### config.mk
export PLATFORM = asap7
export DESIGN_NAME = muldiv_seq
export DESIGN_NICKNAME = d
export VERILOG_FILES = /design/src/rtl/muldiv_seq.sv
export SDC_FILE = /design/constraint.sdc
export NUM_CORES = 1
export LEC_CHECK = 0
export BUFFER_PORTS_ARGS = -buffer_cell BUFx2_ASAP7_75t_R
export CORE_MARGIN = 0.75
export CORE_UTILIZATION = 35
export CORNER = TC
export CTS_BUF_LIST = BUFx2_ASAP7_75t_R BUFx4_ASAP7_75t_R BUFx8_ASAP7_75t_R
export DETAILED_ROUTE_END_ITERATION = 7
export GPL_ROUTABILITY_DRIVEN = 0
export GPL_TIMING_DRIVEN = 0
export PLACE_DENSITY = 0.57
export SKIP_LAST_GASP = 1
export SLEW_MARGIN = 30
export SYNTH_ARGS = -nofsm -noshare
export SYNTH_HDL_FRONTEND = slang
export SYNTH_SLANG_ARGS = --single-unit
### constraint.sdc
# times in ps, capacitances in fF
create_clock -name clk -period 900 [get_ports clk]
set_clock_uncertainty 20 [all_clocks]
set_input_delay 90 -clock clk [delete_from_list [all_inputs] [get_ports clk]]
set_output_delay 90 -clock clk [all_outputs]
set_load 0.5 [all_outputs]
### src/rtl/muldiv_seq.sv
// muldiv_seq: sequential radix-2 multiply/divide unit, UMULL/SMULL/UDIV/SDIV.
// Ports: clk, reset, start, op, a, b -> busy, done, result_lo, result_hi, div_by_zero.
module muldiv_seq #(
  parameter int WIDTH = 32
) (
  input  logic             clk,
  input  logic             reset,
  input  logic             start,
  input  logic [1:0]       op,
  input  logic [WIDTH-1:0] a,
  input  logic [WIDTH-1:0] b,
  output logic             busy,
  output logic             done,
  output logic [WIDTH-1:0] result_lo,
  output logic [WIDTH-1:0] result_hi,
  output logic             div_by_zero
);

  localparam int CW = $clog2(WIDTH) + 1;
  localparam int W2 = 2 * WIDTH;

  typedef enum logic [1:0] {
    IDLE,
    RUN,
    FIX,
    DONE
  } state_t;

  state_t          state;
  logic [CW-1:0]   cnt;
  logic            is_div;
  logic            neg_lo;
  logic            neg_hi;
  logic [WIDTH-1:0] opb;
  logic [W2-1:0]   acc;

  logic             a_neg;
  logic             b_neg;
  logic [WIDTH-1:0] a_mag;
  logic [WIDTH-1:0] b_mag;
  logic             accept;
  logic             dbz_now;

  assign a_neg   = op[0] & a[WIDTH-1];
  assign b_neg   = op[0] & b[WIDTH-1];
  assign a_mag   = a_neg ? (~a + 1'b1) : a;
  assign b_mag   = b_neg ? (~b + 1'b1) : b;
  assign accept  = start && (state == IDLE || state == DONE);
  assign dbz_now = op[1] && (b == '0);

  // Multiply: acc = {partial, multiplier}, add then shift right.
  logic [WIDTH:0] mul_sum;
  assign mul_sum = {1'b0, acc[W2-1:WIDTH]}
                 + {1'b0, (acc[0] ? opb : {WIDTH{1'b0}})};

  // Divide: acc = {remainder, quotient}, shift left then trial-subtract.
  logic [WIDTH:0] rem_sh;
  logic [WIDTH:0] div_diff;
  assign rem_sh   = {acc[W2-1:WIDTH], acc[WIDTH-1]};
  assign div_diff = rem_sh - {1'b0, opb};

  logic [W2-1:0] acc_step;
  always_comb begin
    acc_step = {mul_sum, acc[WIDTH-1:1]};
    if (is_div) begin
      if (div_diff[WIDTH])
        acc_step = {rem_sh[WIDTH-1:0], acc[WIDTH-2:0], 1'b0};
      else
        acc_step = {div_diff[WIDTH-1:0], acc[WIDTH-2:0], 1'b1};
    end
  end

  // Sign fix: full-width negate for products, per-half for divides.
  logic [W2-1:0]    prod_fix;
  logic [WIDTH-1:0] quo_fix;
  logic [WIDTH-1:0] rem_fix;
  assign prod_fix = neg_lo ? (~acc + 1'b1) : acc;
  assign quo_fix  = neg_lo ? (~acc[WIDTH-1:0] + 1'b1) : acc[WIDTH-1:0];
  assign rem_fix  = neg_hi ? (~acc[W2-1:WIDTH] + 1'b1) : acc[W2-1:WIDTH];

  always_ff @(posedge clk or posedge reset) begin
    if (reset) begin
      state       <= IDLE;
      busy        <= 1'b0;
      done        <= 1'b0;
      div_by_zero <= 1'b0;
      result_lo   <= '0;
      result_hi   <= '0;
      cnt         <= '0;
      is_div      <= 1'b0;
      neg_lo      <= 1'b0;
      neg_hi      <= 1'b0;
      opb         <= '0;
      acc         <= '0;
    end else if (accept) begin
      if (dbz_now) begin
        state       <= DONE;
        busy        <= 1'b0;
        done        <= 1'b1;
        div_by_zero <= 1'b1;
        result_lo   <= '1;
        result_hi   <= a;
      end else begin
        state       <= RUN;
        busy        <= 1'b1;
        done        <= 1'b0;
        div_by_zero <= 1'b0;
        cnt         <= '0;
        is_div      <= op[1];
        neg_lo      <= a_neg ^ b_neg;
        neg_hi      <= op[1] ? a_neg : (a_neg ^ b_neg);
        opb         <= op[1] ? b_mag : a_mag;
        acc         <= {{WIDTH{1'b0}}, (op[1] ? a_mag : b_mag)};
      end
    end else begin
      unique case (state)
        RUN: begin
          acc <= acc_step;
          cnt <= cnt + 1'b1;
          if (cnt == CW'(WIDTH - 1))
            state <= FIX;
        end
        FIX: begin
          state <= DONE;
          busy  <= 1'b0;
          done  <= 1'b1;
          if (is_div) begin
            result_lo <= quo_fix;
            result_hi <= rem_fix;
          end else begin
            result_lo <= prod_fix[WIDTH-1:0];
            result_hi <= prod_fix[W2-1:WIDTH];
          end
        end
        DONE: begin
          state <= IDLE;
          done  <= 1'b0;
        end
        default: begin
          state <= IDLE;
        end
      endcase
    end
  end

endmodule

==> results of run 1 <==
[cells by family after synthesis]
| kind of cell | Yosys count |
|---|---|
| adders and majority gates | 35 |
| buffers and inverters | 389 |
| and+or+nand+nor | 663 |
| DFF | 174 |
| xor gates and xnor gates | 269 |
| other | 1 |
| AOI/OAI and AO/OA | 693 |
[worst max-delay path: cells and delay by family (launching register included)]
family / cells / cell delay, ps
AO/OA/AOI/OAI: 7 / 256
buffers and inverters: 6 / 318
AND/OR/NAND/NOR: 2 / 75
flip-flops: 1 / 56
adder cells (fa/ha/maj): 1 / 40
XOR/XNOR: 1 / 34
[metrics by stage]
step	hold slack [ps]	area (um^2)
detailed placement	38.6	301
global route	4.06	308
finish	7.75	308
floorplan	36.0	283
CTS	9.34	308
global placement	37.9	300
[final cells by class]
class | count | share of cell area
tie cells | 174 | 0.0247
clock buffers | 18 | 0.0102
well taps | 258 | 0.0244
clock inverters | 14 | 0.0104
inverters | 210 | 0.0305
repair buffers | 137 | 0.0364
flip-flops and latches | 174 | 0.214
multi-input cells | 1660 | 0.606
plain buffers | 179 | 0.0434
[flip-flops by register name, summed over array words and instances, names as in the netlist]
register     cells
state            2
acc             64
done             1
div_by_zero      1
neg_hi           1
busy             1
opb             32
neg_lo           1
result_lo       32
cnt              6
is_div           1
result_hi       32
[cells in the final DEF, fill, tap and decap left out, drive strengths merged, types with 66 or more instances in the layout]
master and n:
NOR2 76, AND2 161, OA211 114, OR3 66
OA21 121, NAND2 152, AND3 90, AO21 203
TIEHI 174, DFFASRHQN 174, BUF 334, INV 217
XNOR2 216, AO32 77
[cells in the mapped netlist (3+ instances only)]
cell and number:
XNOR2x2 216, AO21x1 203, INVx1 200, DFFASRHQNx1 174, BUFx2 169, AND2x2 161, NAND2x1 152, OA21x2 121
OA211x2 114, AND3x1 90, AO32x1 77, NOR2x1 76, OR3x1 66, XOR2x2 53, OR2x2 47, AO221x1 39
AOI21x1 39, MAJx2 33, AND4x1 31, OAI21x1 22, AO22x1 15, OR4x1 14, OAI22x1 12, AND5x1 10
INVx2 10, AO222x2 9, AOI211x1 7, OA31x2 7, OR5x1 7, AO31x2 6, BUFx3 6, NAND3x1 6
OA22x2 6, AO211x2 5, OA222x2 4, AOI221x1 3, AOI22x1 3, NOR3x1 3
[per-layer routing]
layer / vias up / share of wire / GRT usage
M7: - / 0.00011 / 0
M6: 2 / 0.00011 / 0
M5: 6 / 0.030 / 0.0303
M4: 208 / 0.11 / 0.0342
M3: 1931 / 0.47 / 0.250
M2: 13700 / 0.39 / 0.309
M1: 8259 / - / -
[report_power, final]
part	leakage [nW]	internal, mW	switching [mW]
Clock	6.84	0.0811	0.113
Sequential	30.9	0.391	0.0862
Combinational	190	1.07	1.09
Total	228	1.54	1.29
[path summary, 6_finish.rpt]
kind	to	slack (ps)	from
setup reg to reg	acc[57]	57	acc[0]
min in group clk	state[0]	24	start
hold reg to reg	result_hi[22]	37	result_hi[22]
hold / removal	cnt[1]	8	reset
setup / recovery	acc[57]	57	acc[0]
max in group asynchronous	opb[13]	714	reset
==> summary.txt, run 1 <==
Run status
  – Outcome: completed

Drt
  – DR vias: between 20000 and 25000
  – WL M3: around 4.4 mm
  – # DRC: 0
  – DR WL M4: about 1.1 mm
  – M2 wire length: roughly 3.7 mm
  – Post-detailed-route wirelength per cell: ~3.3 um
  – Number of vias per cell: 8.55
  – Post-route ant nets: 0
  – Drt pass-1 iters: 4
  – Total wire length: about 9.4 mm
  – Drt initial violations: approximately 740

CTS
  – # hold bufs at CTS: 0
  – Root buffer cell: BUFx8
  – CTS tree: done
  – Clock Path Buffers: 2
  – Post-CTS Setup Repair Bufs: 0
  – H-tree depth: 4
  – CTS Buf Count: 17
  – Post-CTS sizing: 0
  – CTS sink count: between 150 and 200
  – Clk Latency, worst-skew pair: ~75 ps
  – Clock slew at reported path FFs: ~23 ps

Critical path
  – Crit end category: flop
  – Crit path max-delay cell type: BUFx2
  – Crit path required time: between 900 and 1000 ps
  – Crit-path max FO: 10
  – R2R cell count: 17
  – Crit path cell chain: BUFx2 -> BUFx2 -> BUFx2 -> BUFx2 -> BUFx2 -> BUFx2 -> OR3x1 -> FAx1 -> OA211x2 -> OR4x1 -> AO31x2 -> AO32x1 -> AO221x1 -> AO221x1 -> AO21x1 -> XOR2x2 -> AO221x1
  – Critical path type: reg2reg
  – Critical path launch point type: flop
  – Crit-path most repeated cell: BUFx2
  – CP arrival: 877 ps
  – Max stage delay on crit path: ~66 ps

STA
  – Ratio of final minimum period to clock period: 0.936
  – TNS Setup: 0 ps
  – Fin crit period: between 800 and 900 ps
  – Final Worst Setup Slack: roughly 57 ps
  – RSZ-0062 raised after global routing: false
  – # setup viols final: 0
  – Final Max Tran Viols: 0
  – Fmax: 1.19 GHz
  – Slew @ Worst Pin: roughly 130 ps
  – Max-slew headroom at the worst pin: 0.608
  – Final Hold Fails: 0

Floorplan
  – Row Count: approximately 100
  – Core ar.: between 700 and 800 um^2
  – Starting Density: 0.353
  – Num ports: approximately 140
  – DIE AREA: just under 900 um^2
  – Die height: 29.5 um
  – Die Width: a little under 30 um

Synth
  – Post-synth top flop: DFFASRHQNx1
  – Yosys warning count: 1
  – Post-synth ARST share: 1.00
  – Simple-Gate Fraction of Synth Area: 0.217
  – Adder-cell share of the synthesized area: 0.0172
  – Post-synthesis compound-gate area fraction: 0.286
  – Post-synthesis xor/xnor area fraction: 0.157
  – Synth area leaders: DFFASRHQNx1 (24%), XNOR2x2 (13%), AO21x1 (6.5%)
  – Mapped Avg Cell Area: about 0.12 um^2
  – Post-synth top area cell: DFFASRHQNx1
  – Mapped cell area: around 280 um^2
  – Yosys reg bits: 174
  – Largest family of logic cells by synthesized area: compound AO/OA/AOI/OAI gates
  – Sequential element share of the synthesized area: 0.240
  – Mapped Cells: 2224
  – Post-synth top area share: 0.240
  – Distinct cells, synth: 43

Final layout
  – Finished Core Util: 0.395
  – Fillers: roughly 4000
  – Area Overhead vs Synth: 11.9%
  – Reg area: about 66 um^2
  – Multi-input gate area: around 190 um^2
  – Non-filler cells, final: 2824
  – Net count, final: about 2600
  – Ant. Diodes: 0
  – Share of layout cells above drive strength 1: 0.445

Power
  – Worst VDD drop: 2.42 mV
  – Power Dens Cells: about 9200 mW/mm^2
  – Total chip power: about 2.8 mW
  – Static Leakage: 228 nW

Global routing
  – First-pass GRT wire length: 13.2 mm
  – Largest net degree at the start of global routing: 42
  – Vias in the first global route: between 20000 and 25000
  – Remaining global-route overflow: 0
  – Total Routing Usage GR: 0.128

Run
  – Max_cap viols: 0

Placement
  – Input/output buffers: around 130
  – Final HPWL DP: 7.51 mm
  – Post-Place Worst Slack: around 70 ps
  – Placed cells: around 2800

Hold path
  – Hold Path Class: in2async
No activity file was read; power rests on OpenSTA's default activity.
==> run 2: changes to the inputs <==
--- a/config.mk
+++ b/config.mk
@@ -14,6 +14,7 @@
 export GPL_ROUTABILITY_DRIVEN = 0
 export GPL_TIMING_DRIVEN = 0
 export PLACE_DENSITY = 0.57
+export RECOVER_POWER = 50
 export SKIP_LAST_GASP = 1
 export SLEW_MARGIN = 30
 export SYNTH_ARGS = -nofsm -noshare
==> summary.txt, run 2 (synthesis results as in run 1) <==
Drt
  – Post-detailed-route wirelength per cell: 3.35 um (+0.23%)
  – Drt pass-1 iters: 6 (+2)
  – Total wire length: 9.46 mm (+0.23%)
  – Drt initial violations: 699 (-5.2%)
  – Post-route ant nets: 0 (unchanged)
  – DR vias: 24200 (+0.35%)
  – Number of vias per cell: 8.58 (+0.35%)
  – # DRC: 0 (unchanged)

CTS
  – Clock slew at reported path FFs: 23 ps (about the same)
  – Post-CTS Setup Repair Bufs: 0 (unchanged)
  – CTS Buf Count: 17 (unchanged)
  – CTS sink count: 174 (unchanged)
  – Root buffer cell: BUFx8
  – # hold bufs at CTS: 0 (unchanged)
  – CTS tree: done
  – Clock Path Buffers: 2 (unchanged)
  – Post-CTS sizing: 0 (unchanged)
  – H-tree depth: 4 (unchanged)
  – Clk Latency, worst-skew pair: 73 ps (about the same)

Floorplan
  – DIE AREA: 872 um^2 (unchanged)
  – Row Count: 103 (unchanged)
  – Num ports: 136 (unchanged)
  – Core ar.: 779 um^2 (unchanged)
  – Starting Density: 0.353 (unchanged)
  – Die Width: 29.5 um (unchanged)
  – Die height: 29.5 um (unchanged)

Power
  – Worst VDD drop: 2.42 mV (about the same)
  – Static Leakage: 225 nW (-0.99%)
  – Power Dens Cells: 9220 mW/mm^2 (+0.37%)

STA
  – Final Hold Fails: 0 (unchanged)
  – # setup viols final: 0 (unchanged)
  – Slew @ Worst Pin: 315 ps (+190 ps)
  – Final Max Tran Viols: 0 (unchanged)
  – TNS Setup: 0 ps (unchanged)
  – Ratio of final minimum period to clock period: 0.938 (+0.00202)
  – WHS: 25.7 ps (+17.9 ps)
  – Fmax: 1.18 GHz (-0.22%)
  – Fin crit period: 844 ps (+1.82 ps)
  – RSZ-0062 raised after global routing: false
  – Max-slew headroom at the worst pin: 0.0156 (-0.593)

Final layout
  – Share of layout cells above drive strength 1: 0.445 (about the same)
  – Non-filler cells, final: 2824 (unchanged)
  – Ant. Diodes: 0 (unchanged)
  – Max reg flops: 64 (unchanged)
  – Most frequent cells in the layout: BUFx2 (306), XNOR2x2 (216), AO21x1 (203), INVx1 (200)
  – Commonest non-fill, non-tap cell in the layout: BUFx2
  – Net count, final: 2624 (unchanged)
  – Area Overhead vs Synth: 11.4%
  – Finished Core Util: 0.393 (-0.00163)
  – Biggest register: acc

Global routing
  – Total Routing Usage GR: 0.128 (unchanged)
  – First-pass GRT wire length: 13.2 mm (unchanged)
  – Vias in the first global route: 20400 (unchanged)
  – Largest net degree at the start of global routing: 42 (unchanged)
  – Remaining global-route overflow: 0 (unchanged)

Critical path
  – Crit path required time: 934 ps (about the same)
  – Crit Reg-Reg Startpoint: acc[0]
  – Crit path max-delay cell type: BUFx2
  – CP arrival: 879 ps (+2 ps)
  – R2r setup slk: 56 ps (-2 ps)
  – R2R cell count: 17 (unchanged)
  – Critical path launch point type: flop
  – Crit end category: flop
  – Max stage delay on crit path: 65 ps (about the same)
  – Critical register-to-register path endpoint: acc[61]
  – Crit-path max FO: 10 (unchanged)
  – Critical path type: reg2reg
  – Crit path cell chain: BUFx2 -> BUFx2 -> BUFx2 -> BUFx2 -> BUFx2 -> BUFx2 -> OR3x1 -> FAx1 -> OA211x2 -> OR4x1 -> AO31x2 -> AO32x1 -> AO221x1 -> AO221x1 -> AO21x1 -> XOR2x2 -> AO221x1
  – Crit-path most repeated cell: BUFx2

Hold path
  – Hold Crit Endpoint: state[0]
  – Hold Startpoint: start
  – Min-Delay Path Depth: 2
  – Hold Path Class: in2reg

Run
  – Max_cap viols: 0 (unchanged)

Placement
  – Input/output buffers: 133 (unchanged)
  – Final HPWL DP: 7.51 mm (unchanged)
  – Placed cells: 2792 (unchanged)

Run status
  – Outcome: completed
[run 2: routing by layer]
metal	wire (um)	up-vias	track usage
M1	-	8259	-
M2	3690	13800	0.309
M3	4410	1956	0.250
M4	1060	208	0.0342
M5	300	8	0.0303
M6	3	2	0
M7	3	-	0
[run 2: worst max-delay path: cells and delay by family (launching register included)]
family	cells	cell delay, ps
AO/OA/AOI/OAI	7	257
XOR/XNOR	1	34
adder cells (fa/ha/maj)	1	40
buffers and inverters	6	319
flip-flops	1	56
AND/OR/NAND/NOR	2	75
[run 2: worst max-delay path by stage]
stage,startpoint,to,slack (ps)
after CTS,acc[0],acc[57],65
after detailed placement,acc[0],acc[61],70
final,acc[0],acc[61],56
after global routing,acc[0],acc[57],45
after floorplan,acc[0],acc[57],220
after global placement,acc[0],acc[57],70
[run 2: layout make-up]
class                      instances  area [um^2]
tie                              174         7.61
buffer                           179         13.4
inverter                         210         9.33
timing repair buffer             137         9.99
fill                            4071          473
sequential                       174         66.0
clock inverter                    14         3.19
clock buffer                      18         3.15
multi-input combinational       1660          186
tap                              258         7.52
[run 2: report_power, final]
part	switching (mW)	internal [mW]
combinational	1.09	1.06
clock	0.112	0.0811
sequential	0.0862	0.391
total	1.29	1.54
[run 2: metrics by stage]
step,setup WS (ps),power [mW],cell area [um^2]
final,55.6,2.82,306
after floorplan,220,2.23,283
after global placement,69.9,2.59,300
after CTS,65.0,2.80,308
after detailed placement,70.1,2.60,301
after global routing,45.4,2.90,306
==> run 3: changes to the inputs <==
==> constraint.sdc (replaced) <==
# times in ps, capacitances in fF
create_clock -name clk -period 834 [get_ports clk]
set_clock_uncertainty 20 [all_clocks]
set_input_delay 83.4 -clock clk [delete_from_list [all_inputs] [get_ports clk]]
set_output_delay 83.4 -clock clk [all_outputs]
set_load 0.5 [all_outputs]
==> summary.txt, run 3 (synthesis results as in run 1) <==
Drt
  – Drt pass-1 iters: 6 (unchanged)
  – DR vias: 24100 (-0.47%)
  – Post-route ant nets: 0 (unchanged)
  – Number of vias per cell: 8.54 (-0.47%)
  – Post-detailed-route wirelength per cell: 3.34 um (-0.34%)
  – DR WL M4: 1.05 mm (-0.76%)
  – Drt initial violations: 731 (+4.6%)
  – M2 wire length: 3.68 mm (-0.27%)
  – Total wire length: 9.43 mm (-0.34%)
  – WL M3: 4.41 mm (about the same)
  – # DRC: 0 (unchanged)
  – Highest metal used: M6

STA
  – Ratio of final minimum period to clock period: 0.974 (+0.0355)
  – RSZ-0062 raised after global routing: false
  – Fmax: 1.23 GHz (+4.0%)
  – Final Hold Fails: 0 (unchanged)
  – # setup viols final: 0 (unchanged)
  – TNS Setup: 0 ps (unchanged)
  – Slew @ Worst Pin: 313 ps (-2.33 ps)
  – Fin crit period: 812 ps (-32.3 ps)
  – Max-slew headroom at the worst pin: 0.0229 (+0.00727)
  – Final Max Tran Viols: 0 (unchanged)
  – Final Worst Setup Slack: 21.9 ps (-33.7 ps)

CTS
  – Clock slew at reported path FFs: 23 ps (about the same)
  – Root buffer cell: BUFx8
  – CTS sink count: 174 (unchanged)
  – Post-CTS sizing: 0 (unchanged)
  – CTS Buf Count: 17 (unchanged)
  – Clk Latency, worst-skew pair: 74 ps (about the same)
  – Post-CTS Setup Repair Bufs: 0 (unchanged)
  – H-tree depth: 4 (unchanged)
  – Clock Path Buffers: 2 (unchanged)
  – CTS tree: done

Final layout
  – Ant. Diodes: 0 (unchanged)
  – Fillers: 4067 (-0.098%)
  – Net count, final: 2624 (unchanged)
  – Finished Core Util: 0.393 (unchanged)
  – Most frequent cells in the layout: BUFx2 (306), XNOR2x2 (216), AO21x1 (203), INVx1 (200)
  – Biggest register: acc
  – Max reg flops: 64 (unchanged)
  – Commonest non-fill, non-tap cell in the layout: BUFx2
  – Share of layout cells above drive strength 1: 0.445 (unchanged)
  – Area Overhead vs Synth: 11.4% (unchanged)

Global routing
  – Vias in the first global route: 20400 (-0.069%)
  – First-pass GRT wire length: 13.2 mm (-0.13%)
  – Remaining global-route overflow: 0 (unchanged)
  – Total Routing Usage GR: 0.128 (-0.000205)
  – Largest net degree at the start of global routing: 42 (unchanged)

Critical path
  – Critical path launch point type: flop
  – Critical path type: reg2reg
  – Crit path required time: 869 ps (-66 ps)
  – Crit-path max FO: 19 (+9)
  – CP arrival: 847 ps (-32 ps)
  – Crit end category: flop

Power
  – Total chip power: 3.05 mW (+7.9%)
  – Static Leakage: 225 nW (about the same)
  – Worst VDD drop: 2.61 mV (+8.2%)
  – Power Dens Cells: 9940 mW/mm^2 (+7.9%)

Floorplan
  – DIE AREA: 872 um^2 (unchanged)
  – Num ports: 136 (unchanged)
  – Die Width: 29.5 um (unchanged)
  – Die height: 29.5 um (unchanged)
  – Row Count: 103 (unchanged)
  – Starting Density: 0.353 (unchanged)
  – Core ar.: 779 um^2 (unchanged)

Placement
  – Final HPWL DP: 7.51 mm (unchanged)
  – Post-Place Worst Slack: 4.12 ps (-66.0 ps)
  – Input/output buffers: 133 (unchanged)

Run status
  – Outcome: completed

Hold path
  – Hold Path Class: in2reg

Run
  – Max_cap viols: 0 (unchanged)
-- run 3: cell counts in the layout (fill, tap and decap cells not counted) --
Identical to the previous run, type by type.
-- run 3: timing repair --
action	4_1_cts	5_1_grt
endpoints found under the hold margin	0	1
endpoints found under the setup margin	2	0
hold buffers	0	1
-- run 3: final cells by class --
class / count / area (um^2) / share of cell area
Buffer: 178 / 13.3 / 0.0434
Clock buffer: 18 / 3.15 / 0.0103
Clock inverter: 14 / 3.19 / 0.0104
Inverter: 210 / 9.33 / 0.0304
Multi-Input combinational cell: 1660 / 186 / 0.608
Sequential cell: 174 / 66.0 / 0.215
Tap cell: 258 / 7.52 / 0.0245
Tie cell: 174 / 7.61 / 0.0248
Timing Repair Buffer: 138 / 10.1 / 0.0328
-- run 3: worst max-delay path: stages (launching register included) --
cell	delay [ps]
DFFASRHQNx1	56
BUFx2	38
BUFx2	52
BUFx2	53
BUFx2	79
BUFx2	63
OR3x1	34
FAx1	40
OA211x2	48
OR4x1	41
AO31x2	27
AO32x1	39
AO221x1	40
AO221x1	48
AO21x1	32
XOR2x2	34
AO221x1	25
-- run 3: power breakdown --
part	leakage (nW)	internal [mW]	switching, mW
clock	6.84	0.0875	0.121
sequential	30.9	0.422	0.0931
combinational	188	1.15	1.17
total	225	1.66	1.39
-- run 3: stage by stage --
step,cells,instance area [um^2],hold slack [ps]
final,2824,306,18.4
after global routing,2824,306,12.6
after CTS,2823,308,2.74
after detailed placement,2792,301,38.6
after global placement,2788,300,37.9
after floorplan,2397,283,36.0
-- run 3: per-layer routing --
| metal | vias to the layer above | GRT usage |
|---|---|---|
| M7 | - | 0 |
| M6 | 0 | 0 |
| M5 | 6 | 0.0307 |
| M4 | 185 | 0.0341 |
| M3 | 1973 | 0.249 |
| M2 | 13700 | 0.308 |
| M1 | 8259 | - |
-- run 3: path summary, 6_finish.rpt --
path	startpoint	to	slack (ps)	cells after the start
setup / recovery	acc[0]	acc[57]	22	16
hold / removal	start	state[0]	18	2
setup reg to reg	acc[0]	acc[57]	22	16
hold reg to reg	result_hi[22]	result_hi[22]	37	1
max in group asynchronous	reset	opb[13]	423	5
min in group asynchronous	reset	cnt[1]	80	3
